$ cat src/rtl/sn_pkg.sv
// sn_pkg: definitions shared by the stochastic-number datapath blocks
// (binary-to-stream generator and stream-to-binary counter).
//   SN_LEN_DEF : default stream length in cycles
//   BN_W_DEF   : default binary result width
//   CNT_W_DEF  : width of a count that can hold 0..SN_LEN_DEF
//   sn2bn_state_t : converter FSM states
package sn_pkg;
  localparam int SN_LEN_DEF = 16;
  localparam int BN_W_DEF   = 4;
  localparam int CNT_W_DEF  = $clog2(SN_LEN_DEF + 1);

  typedef enum logic [1:0] {S_IDLE, S_ACC, S_HOLD} sn2bn_state_t;
  typedef logic [CNT_W_DEF-1:0] sn_cnt_t;
endpackage

$ cat src/rtl/sn_lane_counter.sv
// sn_lane_counter: per-lane ones counter for one stochastic bit stream.
//   i_clk, i_rst_n : clock, async active-low reset
//   i_load         : first slot of a stream, count restarts at i_bit
//   i_add          : later slot, count accumulates i_bit
//   i_bit          : stream bit for this lane
//   o_val          : saturated value of the count including this cycle's bit
//   o_sat          : that count exceeded the o_val range
// o_val/o_sat are combinational from the next-count so the parent can
// capture the result in the same cycle the final bit arrives.
module sn_lane_counter #(
  parameter int SN_LEN = 16,
  parameter int BN_W   = 4
) (
  input  logic            i_clk,
  input  logic            i_rst_n,
  input  logic            i_load,
  input  logic            i_add,
  input  logic            i_bit,
  output logic [BN_W-1:0] o_val,
  output logic            o_sat
);
  localparam int CW = $clog2(SN_LEN + 1);
  localparam logic [31:0] MAXV = 32'((1 << BN_W) - 1);

  logic [CW-1:0] r_cnt;
  logic [CW-1:0] w_cnt_nxt;

  always_comb begin
    w_cnt_nxt = r_cnt;
    if (i_load)     w_cnt_nxt = CW'(i_bit);
    else if (i_add) w_cnt_nxt = r_cnt + CW'(i_bit);
  end

  always_ff @(posedge i_clk or negedge i_rst_n) begin
    if (!i_rst_n) r_cnt <= '0;
    else          r_cnt <= w_cnt_nxt;
  end

  always_comb begin
    o_sat = (32'(w_cnt_nxt) > MAXV);
    o_val = o_sat ? '1 : BN_W'(w_cnt_nxt);
  end
endmodule

$ cat src/rtl/sn2bn_counter.sv
// sn2bn_counter: stochastic-to-binary converter. Counts ones in LANES
// parallel unipolar streams of up to SN_LEN bits and presents one saturated
// BN_W-bit value per lane through a valid/ready result register.
//   i_clk_sn2bn, i_rst_n_sn2bn : clock, async active-low reset
//   i_isgen   : stream qualifier, lane bits valid while high
//   i_sn_bit  : per-lane stream bits
//   i_ready   : consumer accepts the held result
//   o_valid   : result held until accepted
//   o_x_bn    : per-lane counted value
//   o_trunc   : result came from a stream shorter than SN_LEN
//   o_sat     : per-lane saturation flag
//   o_ovf     : sticky, a finished stream was dropped (result reg full)
module sn2bn_counter
  import sn_pkg::*;
#(
  parameter int LANES  = 4,
  parameter int SN_LEN = SN_LEN_DEF,
  parameter int BN_W   = BN_W_DEF
) (
  input  logic             i_clk_sn2bn,
  input  logic             i_rst_n_sn2bn,
  input  logic             i_isgen,
  input  logic             i_sn_bit [LANES],
  input  logic             i_ready,
  output logic             o_valid,
  output logic [BN_W-1:0]  o_x_bn [LANES],
  output logic             o_trunc,
  output logic [LANES-1:0] o_sat,
  output logic             o_ovf
);
  localparam int   CW       = $clog2(SN_LEN + 1);
  localparam logic ONE_SLOT = (SN_LEN == 1);

  sn2bn_state_t     r_state;
  logic [CW-1:0]    r_slot;
  logic             r_valid;
  logic [BN_W-1:0]  r_x [LANES];
  logic [LANES-1:0] r_sat;
  logic             r_trunc;
  logic             r_ovf;

  logic             w_start;
  logic             w_add;
  logic             w_last;
  logic             w_done_full;
  logic             w_done_trunc;
  logic             w_done;
  logic [BN_W-1:0]  w_val [LANES];
  logic [LANES-1:0] w_sat;

  assign w_start      = (r_state == S_IDLE) && i_isgen;
  assign w_add        = (r_state == S_ACC) && i_isgen;
  // slot counts bits already taken; the bit arriving now is slot r_slot+1
  assign w_last       = (r_slot == CW'(SN_LEN - 1));
  assign w_done_full  = (w_start && ONE_SLOT) || (w_add && w_last);
  // early drop of i_isgen: lane counts are unchanged, so the comb
  // next-count equals the held count and the same capture path works
  assign w_done_trunc = (r_state == S_ACC) && !i_isgen;
  assign w_done       = w_done_full || w_done_trunc;

  for (genvar g = 0; g < LANES; g++) begin : g_lane
    sn_lane_counter #(
      .SN_LEN (SN_LEN),
      .BN_W   (BN_W)
    ) u_cnt (
      .i_clk   (i_clk_sn2bn),
      .i_rst_n (i_rst_n_sn2bn),
      .i_load  (w_start),
      .i_add   (w_add),
      .i_bit   (i_sn_bit[g]),
      .o_val   (w_val[g]),
      .o_sat   (w_sat[g])
    );
  end

  // Stream FSM. HOLD absorbs an over-long i_isgen so a new stream can only
  // start after the qualifier has been low for a cycle.
  always_ff @(posedge i_clk_sn2bn or negedge i_rst_n_sn2bn) begin
    if (!i_rst_n_sn2bn) begin
      r_state <= S_IDLE;
      r_slot  <= '0;
    end else begin
      case (r_state)
        S_IDLE: begin
          if (i_isgen) begin
            r_slot  <= CW'(1);
            r_state <= ONE_SLOT ? S_HOLD : S_ACC;
          end
        end
        S_ACC: begin
          if (!i_isgen) begin
            r_state <= S_IDLE;
          end else begin
            r_slot <= r_slot + CW'(1);
            if (w_last) r_state <= S_HOLD;
          end
        end
        S_HOLD: begin
          if (!i_isgen) r_state <= S_IDLE;
        end
        default: r_state <= S_IDLE;
      endcase
    end
  end

  // Result register. An accept in the completion cycle frees the slot, so
  // the new result loads and valid stays high without overflow.
  always_ff @(posedge i_clk_sn2bn or negedge i_rst_n_sn2bn) begin
    if (!i_rst_n_sn2bn) begin
      r_valid <= 1'b0;
      r_sat   <= '0;
      r_trunc <= 1'b0;
      r_ovf   <= 1'b0;
      for (int k = 0; k < LANES; k++) r_x[k] <= '0;
    end else begin
      if (w_done) begin
        if (!r_valid || i_ready) begin
          r_valid <= 1'b1;
          r_sat   <= w_sat;
          r_trunc <= w_done_trunc;
          for (int k = 0; k < LANES; k++) r_x[k] <= w_val[k];
        end else begin
          r_ovf <= 1'b1;
        end
      end else if (r_valid && i_ready) begin
        r_valid <= 1'b0;
      end
    end
  end

  assign o_valid = r_valid;
  assign o_x_bn  = r_x;
  assign o_trunc = r_trunc;
  assign o_sat   = r_sat;
  assign o_ovf   = r_ovf;
endmodule
$ cat config.mk
export PLATFORM = asap7
export DESIGN_NAME = sn2bn_counter
export DESIGN_NICKNAME = d
export VERILOG_FILES = /design/src/rtl/sn_pkg.sv /design/src/rtl/sn_lane_counter.sv /design/src/rtl/sn2bn_counter.sv
export SDC_FILE = /design/constraint.sdc
export NUM_CORES = 1
export LEC_CHECK = 0
export BUFFER_PORTS_ARGS = -buffer_cell BUFx2_ASAP7_75t_R
export CAP_MARGIN = 20
export CORE_MARGIN = 1
export CORE_UTILIZATION = 58
export CORNER = BC
export DETAILED_ROUTE_END_ITERATION = 12
export GPL_ROUTABILITY_DRIVEN = 0
export PLACE_DENSITY = 0.89
export SLEW_MARGIN = 10
export SYNTH_ARGS = -nofsm -noshare
export SYNTH_HDL_FRONTEND = slang
export SYNTH_SLANG_ARGS = --single-unit
$ cat constraint.sdc
# times in ps, capacitances in fF
create_clock -name i_clk_sn2bn -period 390 [get_ports i_clk_sn2bn]
set_clock_uncertainty 5 [all_clocks]
set_input_delay 19.5 -clock i_clk_sn2bn [delete_from_list [all_inputs] [get_ports i_clk_sn2bn]]
set_output_delay 19.5 -clock i_clk_sn2bn [all_outputs]
set_load 1 [all_outputs]
; ---- Yosys cells after proc, flatten, opt, wreduce, memory -nomap -nowiden
; Cells that the tools add are included.
[op_classes]
n_div = 0
bitwise = 1
magnitude_cmp = 4
n_addsub = 5
n_reduce_logical = 17
n_eq_ne = 8
n_mux = 23
multipliers = 0
shift = 0
[ops]
columns = operator, count
row1 = 5-bit 2-to-1 mux, 10
row2 = 5-bit by 1-bit adder with 5-bit output, 4
row3 = 5-bit by 4-bit > comparator with 1-bit output (second input constant), 4
row4 = 4-bit 2-to-1 mux, 4
row5 = 5-bit one-hot mux with 2 select lines, 1
row6 = 2-bit 2-to-1 mux, 4
row7 = 2-bit inequality test (second input constant), 3
row8 = 2-bit one-hot mux with 3 select lines, 1
row9 = 2-bit AND reduction, 3
row10 = 3-bit AND reduction, 2
row11 = 5-bit by 1-bit adder with 5-bit output (second input constant), 1
row12 = 5-bit by 4-bit equality test with 1-bit output (second input constant), 1
row13 = 1-bit logical AND, 5
row14 = 2-bit nonzero test, 2
row15 = 1-bit 2-to-1 mux, 3
row16 = 3-bit inequality test (second input constant), 1
row17 = 2-bit by 1-bit equality test with 1-bit output (second input constant), 1
row18 = 2-bit equality test (second input constant), 1
row19 = 1-bit zero test, 2
row20 = 2-bit zero test, 1
row21 = 1-bit logical OR, 2
row22 = 2-bit by 1-bit inequality test with 1-bit output (second input constant), 1
row23 = 1-bit inverter, 1
[totals]
out_inout_bits = 23
ramBits = 0
mem_count = 0
elab_cells = 72
latch_bits = 0
mem_bits_ro = 0
ff_bits = 50
inputBits = 8

; ---- Logic depth before layout (Yosys ltp)
; Gate-level depths: netlist (run 1).
[depth]
depth_word = 6
ltp_mapped = 8
ltp_nobuf = 5

; ---- Cells and area by module
; From an unflattened synthesis (run 1), not the netlist that was laid out.
[unflattened]
cells_unflattened = 336
hier_area_um2 = 46.787
[by_module_without_submodules]
columns = mod, seq_area_each_um2, area_per_inst_um2, instances, cells_per_inst
row1 = sn_lane_counter, 1.895, 6.328, 4, 47
row2 = sn2bn_counter, 11.372, 21.476, 1, 148

; ---- Least setup slack after synthesis (run 1)
; OpenSTA, ideal clock, no wires.
[synth_timing]
path_kind = register to register
from = register r_slot[0]
to = register r_sat[0] (netlist: o_sat[0])
path_buffers = 3
arrival_ps = 192.1
required_ps = 370.3
setup_ps = 14.7
setup_slack_ps = 178.2
path_stages_with_launch = 9
synth_period_minus_slack_ps = 211.8
cell_sequence = DFFASRHQNx1 -> OR4x1 -> OR3x1 -> BUFx6f -> AO21x1 -> BUFx6f -> BUFx6f -> NAND2x1 -> OA21x2
[synth_via]
elab_chain_len = 4
[synth_rtl]
columns = item, line
row1 = "start, declared", sn2bn_counter.sv:35  ; logic [CW-1:0] r_slot;
row2 = "start signal, assigned", sn2bn_counter.sv:94  ; r_slot <= r_slot + CW'(1);
row3 = 5-bit by 4-bit equality test with 1-bit output, sn2bn_counter.sv:54  ; assign w_last = (r_slot == CW'(SN_LEN - 1));
row4 = 1-bit logical AND, sn2bn_counter.sv:55  ; assign w_done_full = (w_start && ONE_SLOT) || (w_add && w_last);
row5 = 1-bit logical OR, sn2bn_counter.sv:59  ; assign w_done = w_done_full || w_done_trunc;
row6 = 2-bit AND reduction (no source line), n/a
row7 = "end signal, assigned", sn2bn_counter.sv:119  ; r_sat <= w_sat;
row8 = "end, declared", sn2bn_counter.sv:38  ; logic [LANES-1:0] r_sat;
; Every way passes these cells.
; A chain may end at the register's enable or synchronous reset.

; ---- Worst setup path after layout (run 1)
[layout_timing]
from = register r_slot[0]
to = register r_x, in the netlist o_x_bn[14]
[layout_via]
elab_chain_len = 4
[layout_rtl]
columns = item, line
row1 = 5-bit by 4-bit equality test with 1-bit output, sn2bn_counter.sv:54
row2 = 1-bit logical AND, sn2bn_counter.sv:55
row3 = 1-bit logical OR, sn2bn_counter.sv:59
row4 = 2-bit AND reduction (no source line), n/a
row5 = "end, declared", sn2bn_counter.sv:37  ; logic [BN_W-1:0] r_x [LANES];
; Every way passes these cells.

==> run_results.csv, run 1 <==
group,metric,value,unit
sta,worst_pin_slew,156,ps
global_routing,grt_pass1_wl,1160,um
synthesis,synthDistinctLibCells,32,
route,vias,2749,
route,drt_iter0_drc,48,
finish,stdcell_area,45.4,um^2
route,avgViaCountPerCell,6.64,
synthesis,synth_common_cells,"50 x DFFASRHQNx1, 45 x INVx1, 20 x AO21x1",
route,wl_per_cell,1.67,um
sta,min_period,281,ps
finish,synthToLayoutAreaGrowth,14.8,%
sta,setup_tns,0,ps
finish,finalNetCount,361,
die,fp.dieW,10.3,um
cts,clk_pin_slew_worst_paths,32,ps
sta,holdWs,-0.879,ps
critical_path,cpMaxStageDelayCell,"AO21x1",
synthesis,synth_area_leaders,"DFFASRHQNx1 48%, INVx1 5.0%, AO21x1 4.4%, NAND2x1 3.8%, OR4x1 2.8%",
critical_path,start_kind,"flop",
sta,rsz0062_at_grt,"false",
power,vdd.ir_drop.worst,2.58,mV
route,m2_length,234,um
synthesis,yosys_warnings,1,
status,outcome,"finished with violations",
synthesis,postSynthAreaPerCell,0.146,um^2
global_routing,grt_max_degree,51,
synthesis,netlist_area,39.5,um^2
die,die_y,10.3,um
critical_path,worstSetupPathType,"reg2reg",
cts,clock_latency,42,ps
cts,cts_root_buf,"BUFx2",
finish,antenna_cells,0,
cts,clkSinkCount,50,
place,place_hpwl,492,um
die,dieArea,105,um^2
critical_path,r2r_start,"r_slot[0]",
critical_path,ff2ff_setup_slack,109,ps
critical_path,crit_start,"r_slot[0]",
route,routed_wl,690,um
route,route.detailed.drc,0,
flow_run,maxCapViolCount,0,
synthesis,synth_top_area_frac,0.480,
synthesis,ys_ff_latch,50,
cts,cts_max_path_buffers,2,
global_routing,first_global_vias,2593,
place,port_buffers,30,
route,dr.pass1.iters,3,
sta,slew_viol_final,0,
critical_path,cp.required,414,ps
synthesis,syn-instance-count,271,
power,p_per_area,9050,nW/um^2
finish,drive_gt1_frac,0.257,
die,initial_core_util,0.595,
sta,setup_violations,0,
sta,final_hold_viol_count,1,
critical_path,path_max_fanout,15,
worst_hold_path,worstHoldPathType,"in2async",
sta,fin_crit_sh,0.722,
synthesis,synth_top_area_cell,"DFFASRHQNx1",
critical_path,slowest_delay,61,ps
route,ant_nets,0,
cts,numCtsBuffers,5,
cts,cts_tree,"done",
critical_path,crit_chain,"OR4x1, OR3x1, AO21x1, BUFx3, NAND2x1, OA31x2",
status,violations,"hold timing",
die,fp-row-count,30,
power,p_leak,20.2,nW
critical_path,reg2reg_depth,6,
critical_path,crit_arrival,306,ps
global_routing,grt_overflow,0,
critical_path,endpoint_kind,"flop",
route,m3_wirelength,372,um
global_routing,track_usage,0.0864,
route,wl_m4,67,um
synthesis,synthArstFlopShare,1.00,
sta,max-slew-margin-rel,0.512,
synthesis,ys_seq_area_frac,0.480,
sta,timing.fmax,3550,MHz
cts,htreeDepth,2,
die,pin_count,31,
synthesis,yosys_most_used_dff,"DFFASRHQNx1",
critical_path,reg2reg_to,"o_x_bn[14]",
die,core-area,66.5,um^2
place,dpl-instance-area,44.1,um^2
synthesis,synth_most_common_cell,"DFFASRHQNx1",
final cells by class:
cell class | count | area (um^2)
Tie cell | 50 | 2.19
Multi-Input combinational cell | 159 | 16.8
Fill cell | 374 | 21.1
Clock inverter | 1 | 0.0729
Inverter | 45 | 1.97
Tap cell | 60 | 1.75
Timing Repair Buffer | 42 | 3.09
Clock buffer | 7 | 0.510
Sequential cell | 50 | 19.0
kinds of logic (layout without fill, tap and decap cells):
kind of cell / after synthesis / after routing / synth area share
simple gates: 96 / 96 / 0.242
compound gates: 62 / 62 / 0.180
buf+inv: 61 / 95 / 0.0933
flops: 50 / 50 / 0.480
other cells: 1 / 50 / 0.00111
xor+xnor: 1 / 1 / 0.00406
worst max-delay path: cells and delay by family (launching register included):
kind	cells	cell delay (ps)
AO/OA/AOI/OAI	2	82
AND/OR/NAND/NOR	3	78
flip-flops	1	58
buffers and inverters	1	41
how the worst max path moves through the flow:
stage | endpoint | depth (start not counted)
after floorplan | o_sat[0] | 8
after global placement | o_x_bn[14] | 6
after detailed placement | o_x_bn[14] | 6
after CTS | o_x_bn[14] | 6
after global routing | o_x_bn[14] | 6
final | o_x_bn[14] | 6
per-layer routing:
metal | share of wire | GRT usage
M3 | 0.54 | 0.191
M2 | 0.34 | 0.188
M5 | 0.022 | 0.0170
M6 | 0 | 0
M4 | 0.097 | 0.0227
M7 | 0 | 0
sequential cells by signal, summed over array words and instances, names as in the netlist:
| signal | count |
|---|---|
| r_slot | 5 |
| o_valid | 1 |
| o_trunc | 1 |
| o_x_bn | 16 |
| r_state | 2 |
| o_ovf | 1 |
| o_sat | 4 |
| g_lane.u_cnt.r_cnt | 20 |
through the flow:
stage	setup slack, ps	total power, mW	cells	utilization
after floorplan	178	0.299	320	-
after CTS	110	0.411	412	0.680
final	109	0.411	414	0.682
after global placement	119	0.325	396	0.663
after detailed placement	116	0.327	396	0.663
after global routing	101	0.424	414	0.682
power breakdown:
group          switching (mW)  internal (mW)  leakage [nW]
Sequential             0.0250          0.180          5.55
Combinational          0.0614         0.0586          14.3
Clock                  0.0599         0.0255         0.353
layout by cell type (no fill, tap or decap), types with 3 or more instances in the layout:
cell         instances
AND2x2               8
AND3x1              11
AND4x1               3
AND5x1               4
AO21x1              20
AO22x1               5
AOI21x1              6
AOI22x1              6
BUFx2               47
DFFASRHQNx1         50
INVx1               45
NAND2x1             17
NAND3x1              5
NOR2x1               8
OA211x2              6
OA21x2               8
OAI21x1              6
OR2x2               11
OR3x1                9
OR4x1               11
OR5x1                6
TIEHIx1             50
what timing repair did:
item                      4_1_cts  5_1_grt
setup buffers                   0        0
gates resized for setup         0        0
hold buffers                    8        2
hold endpoints to repair        7        3
Note: power is estimated with default switching activity, not from simulation.
==> run 2, diff against run 1 <==
--- a/config.mk
+++ b/config.mk
@@ -8,11 +8,11 @@
 export BUFFER_PORTS_ARGS = -buffer_cell BUFx2_ASAP7_75t_R
 export CAP_MARGIN = 20
 export CORE_MARGIN = 1
-export CORE_UTILIZATION = 58
+export CORE_UTILIZATION = 53
 export CORNER = BC
 export DETAILED_ROUTE_END_ITERATION = 12
 export GPL_ROUTABILITY_DRIVEN = 0
-export PLACE_DENSITY = 0.89
+export PLACE_DENSITY = 0.86
 export SLEW_MARGIN = 10
 export SYNTH_ARGS = -nofsm -noshare
 export SYNTH_HDL_FRONTEND = slang
==> constraint.sdc (replaced) <==
# times in ps, capacitances in fF
create_clock -name i_clk_sn2bn -period 244 [get_ports i_clk_sn2bn]
set_clock_uncertainty 5 [all_clocks]
set_input_delay 12.2 -clock i_clk_sn2bn [delete_from_list [all_inputs] [get_ports i_clk_sn2bn]]
set_output_delay 12.2 -clock i_clk_sn2bn [all_outputs]
set_load 1 [all_outputs]
==> run_results.csv, run 2 (synthesis results as in run 1) <==
group,metric,value,unit
sta,holdWs,4.17,ps
power,vdd.ir_drop.worst,3.00,mV
die,fp-row-count,31,
cts,htreeDepth,2,
sta,timing.fmax,4300,MHz
global_routing,track_usage,0.0806,
cts,clock_latency,42,ps
status,outcome,"finished clean",
sta,setup_violations,0,
finish,drive_gt1_frac,0.269,
cts,postCtsSetupBuffers,0,
die,dieArea,113,um^2
route,wl_per_cell,1.65,um
global_routing,m4_usage,0.0227,
route,avgViaCountPerCell,6.62,
finish,largest_reg_flops,20,
die,core-area,71.9,um^2
global_routing,grt_pass1_wl,1190,um
critical_path,path_max_fanout,28,
place,dp.cells,401,
place,place_ws,23.1,ps
finish,top_register,"g_lane.u_cnt.r_cnt",
global_routing,m3_usage,0.177,
cts,cts_max_path_buffers,2,
cts,cts_root_buf,"BUFx2",
sta,setup_tns,0,ps
sta,max-slew-margin-rel,0.506,
finish,fill_cells,372,
die,initial_core_util,0.550,
critical_path,crit_arrival,256,ps
global_routing,gr-usage-m2,0.170,
route,vias,2792,
route,routed_wl,698,um
finish,layout.cells.non_filler,422,
critical_path,worstSetupPathType,"reg2reg",
power,p_per_area,15100,nW/um^2
die,die_y,10.6,um
critical_path,ff2ff_setup_slack,12,ps
die,pin_count,31,
place,place_hpwl,511,um
finish,layout_common_cells,"50 x DFFASRHQNx1, 50 x TIEHIx1, 49 x BUFx2",
finish,antenna_cells,0,
sta,rsz0062_at_grt,"false",
critical_path,start_kind,"flop",
global_routing,grt_max_degree,51,
worst_hold_path,worstHoldPathType,"in2reg",
finish,synthToLayoutAreaGrowth,17.0,%
sta,worst_pin_slew,158,ps
power,p_leak,21.0,nW
global_routing,grt_overflow,0,
finish,stdcell_area,46.2,um^2
sta,slew_viol_final,0,
sta,setup_ws,11.7,ps
sta,min_period,232,ps
route,dr.pass1.iters,4,
place,port_buffers,30,
cts,cts_tree,"done",
global_routing,grt-busiest-layer,"M3",
critical_path,endpoint_kind,"flop",
sta,fin_crit_sh,0.952,
die,fp.dieW,10.6,um
cts,clkSinkCount,50,
route,route.detailed.drc,0,
cts,clk_pin_slew_worst_paths,31,ps
critical_path,cp.required,267,ps
route,drt_iter0_drc,119,
place,dpl-instance-area,44.4,um^2
finish,finalNetCount,367,
route,ant_nets,0,
flow_run,maxCapViolCount,0,
global_routing,first_global_vias,2639,
cts,numCtsBuffers,5,
sta,final_hold_viol_count,0,
cts,cts_resized,0,
## run 2: cell count changes in the layout (fill, tap and decap cells not counted), sizes merged
| cell | previous run | this run |
|---|---|---|
| BUF | 49 | 56 |
| INV | 46 | 45 |
## run 2: critical path, cell delays in order (launching register included)
cell	delay [ps]
DFFASRHQNx1	53
OR4x1	27
OR3x1	37
AO21x1	25
BUFx6f	19
AND2x2	26
AOI21x1	9
## run 2: metrics by stage
stage / utilization / total power, mW
finish: 0.643 / 0.698
global route: 0.643 / 0.720
CTS: 0.643 / 0.699
detailed placement: 0.618 / 0.526
global placement: 0.618 / 0.522
floorplan: - / 0.477
## run 2: worst paths after layout
kind	start	end	depth (start not counted)
worst max-delay path	r_slot[1]	o_sat[2]	6
worst min-delay path	i_ready	o_ovf	5
worst max register to register	r_slot[1]	o_sat[2]	6
worst min register to register	o_x_bn[6]	o_x_bn[6]	1
max in group asynchronous	i_rst_n_sn2bn	r_state[1]	2
min in group asynchronous	i_rst_n_sn2bn	o_sat[3]	2
## run 2: cell type report
| cell class | instances | area, um^2 | share of cell area |
|---|---|---|---|
| flip-flops and latches | 50 | 19.0 | 0.410 |
| multi-input cells | 159 | 16.8 | 0.364 |
| inverters | 45 | 1.97 | 0.0426 |
| tie cells | 50 | 2.19 | 0.0473 |
| well taps | 62 | 1.81 | 0.0391 |
| clock buffers | 8 | 0.846 | 0.0183 |
| repair buffers | 48 | 3.63 | 0.0785 |
## run 2: report_power, final
part | internal [mW] | switching, mW
clock | 0.0794 | 0.0950
combinational | 0.0964 | 0.0993
sequential | 0.288 | 0.0396
total | 0.464 | 0.234
## run 2: timing repair
item                       4_1_cts  5_1_grt
setup endpoints to repair        0        0
hold endpoints to repair        57        0
hold buffers                    13        0
## run 2: metal layers
metal | share of wire | wire length [um] | vias to the layer above
M4 | 0.096 | 67 | 24
M5 | 0.029 | 20 | 0
M7 | 0 | 0 | -
M2 | 0.33 | 231 | 1554
M6 | 0 | 0 | 0
M1 | - | - | 1046
M3 | 0.54 | 379 | 168
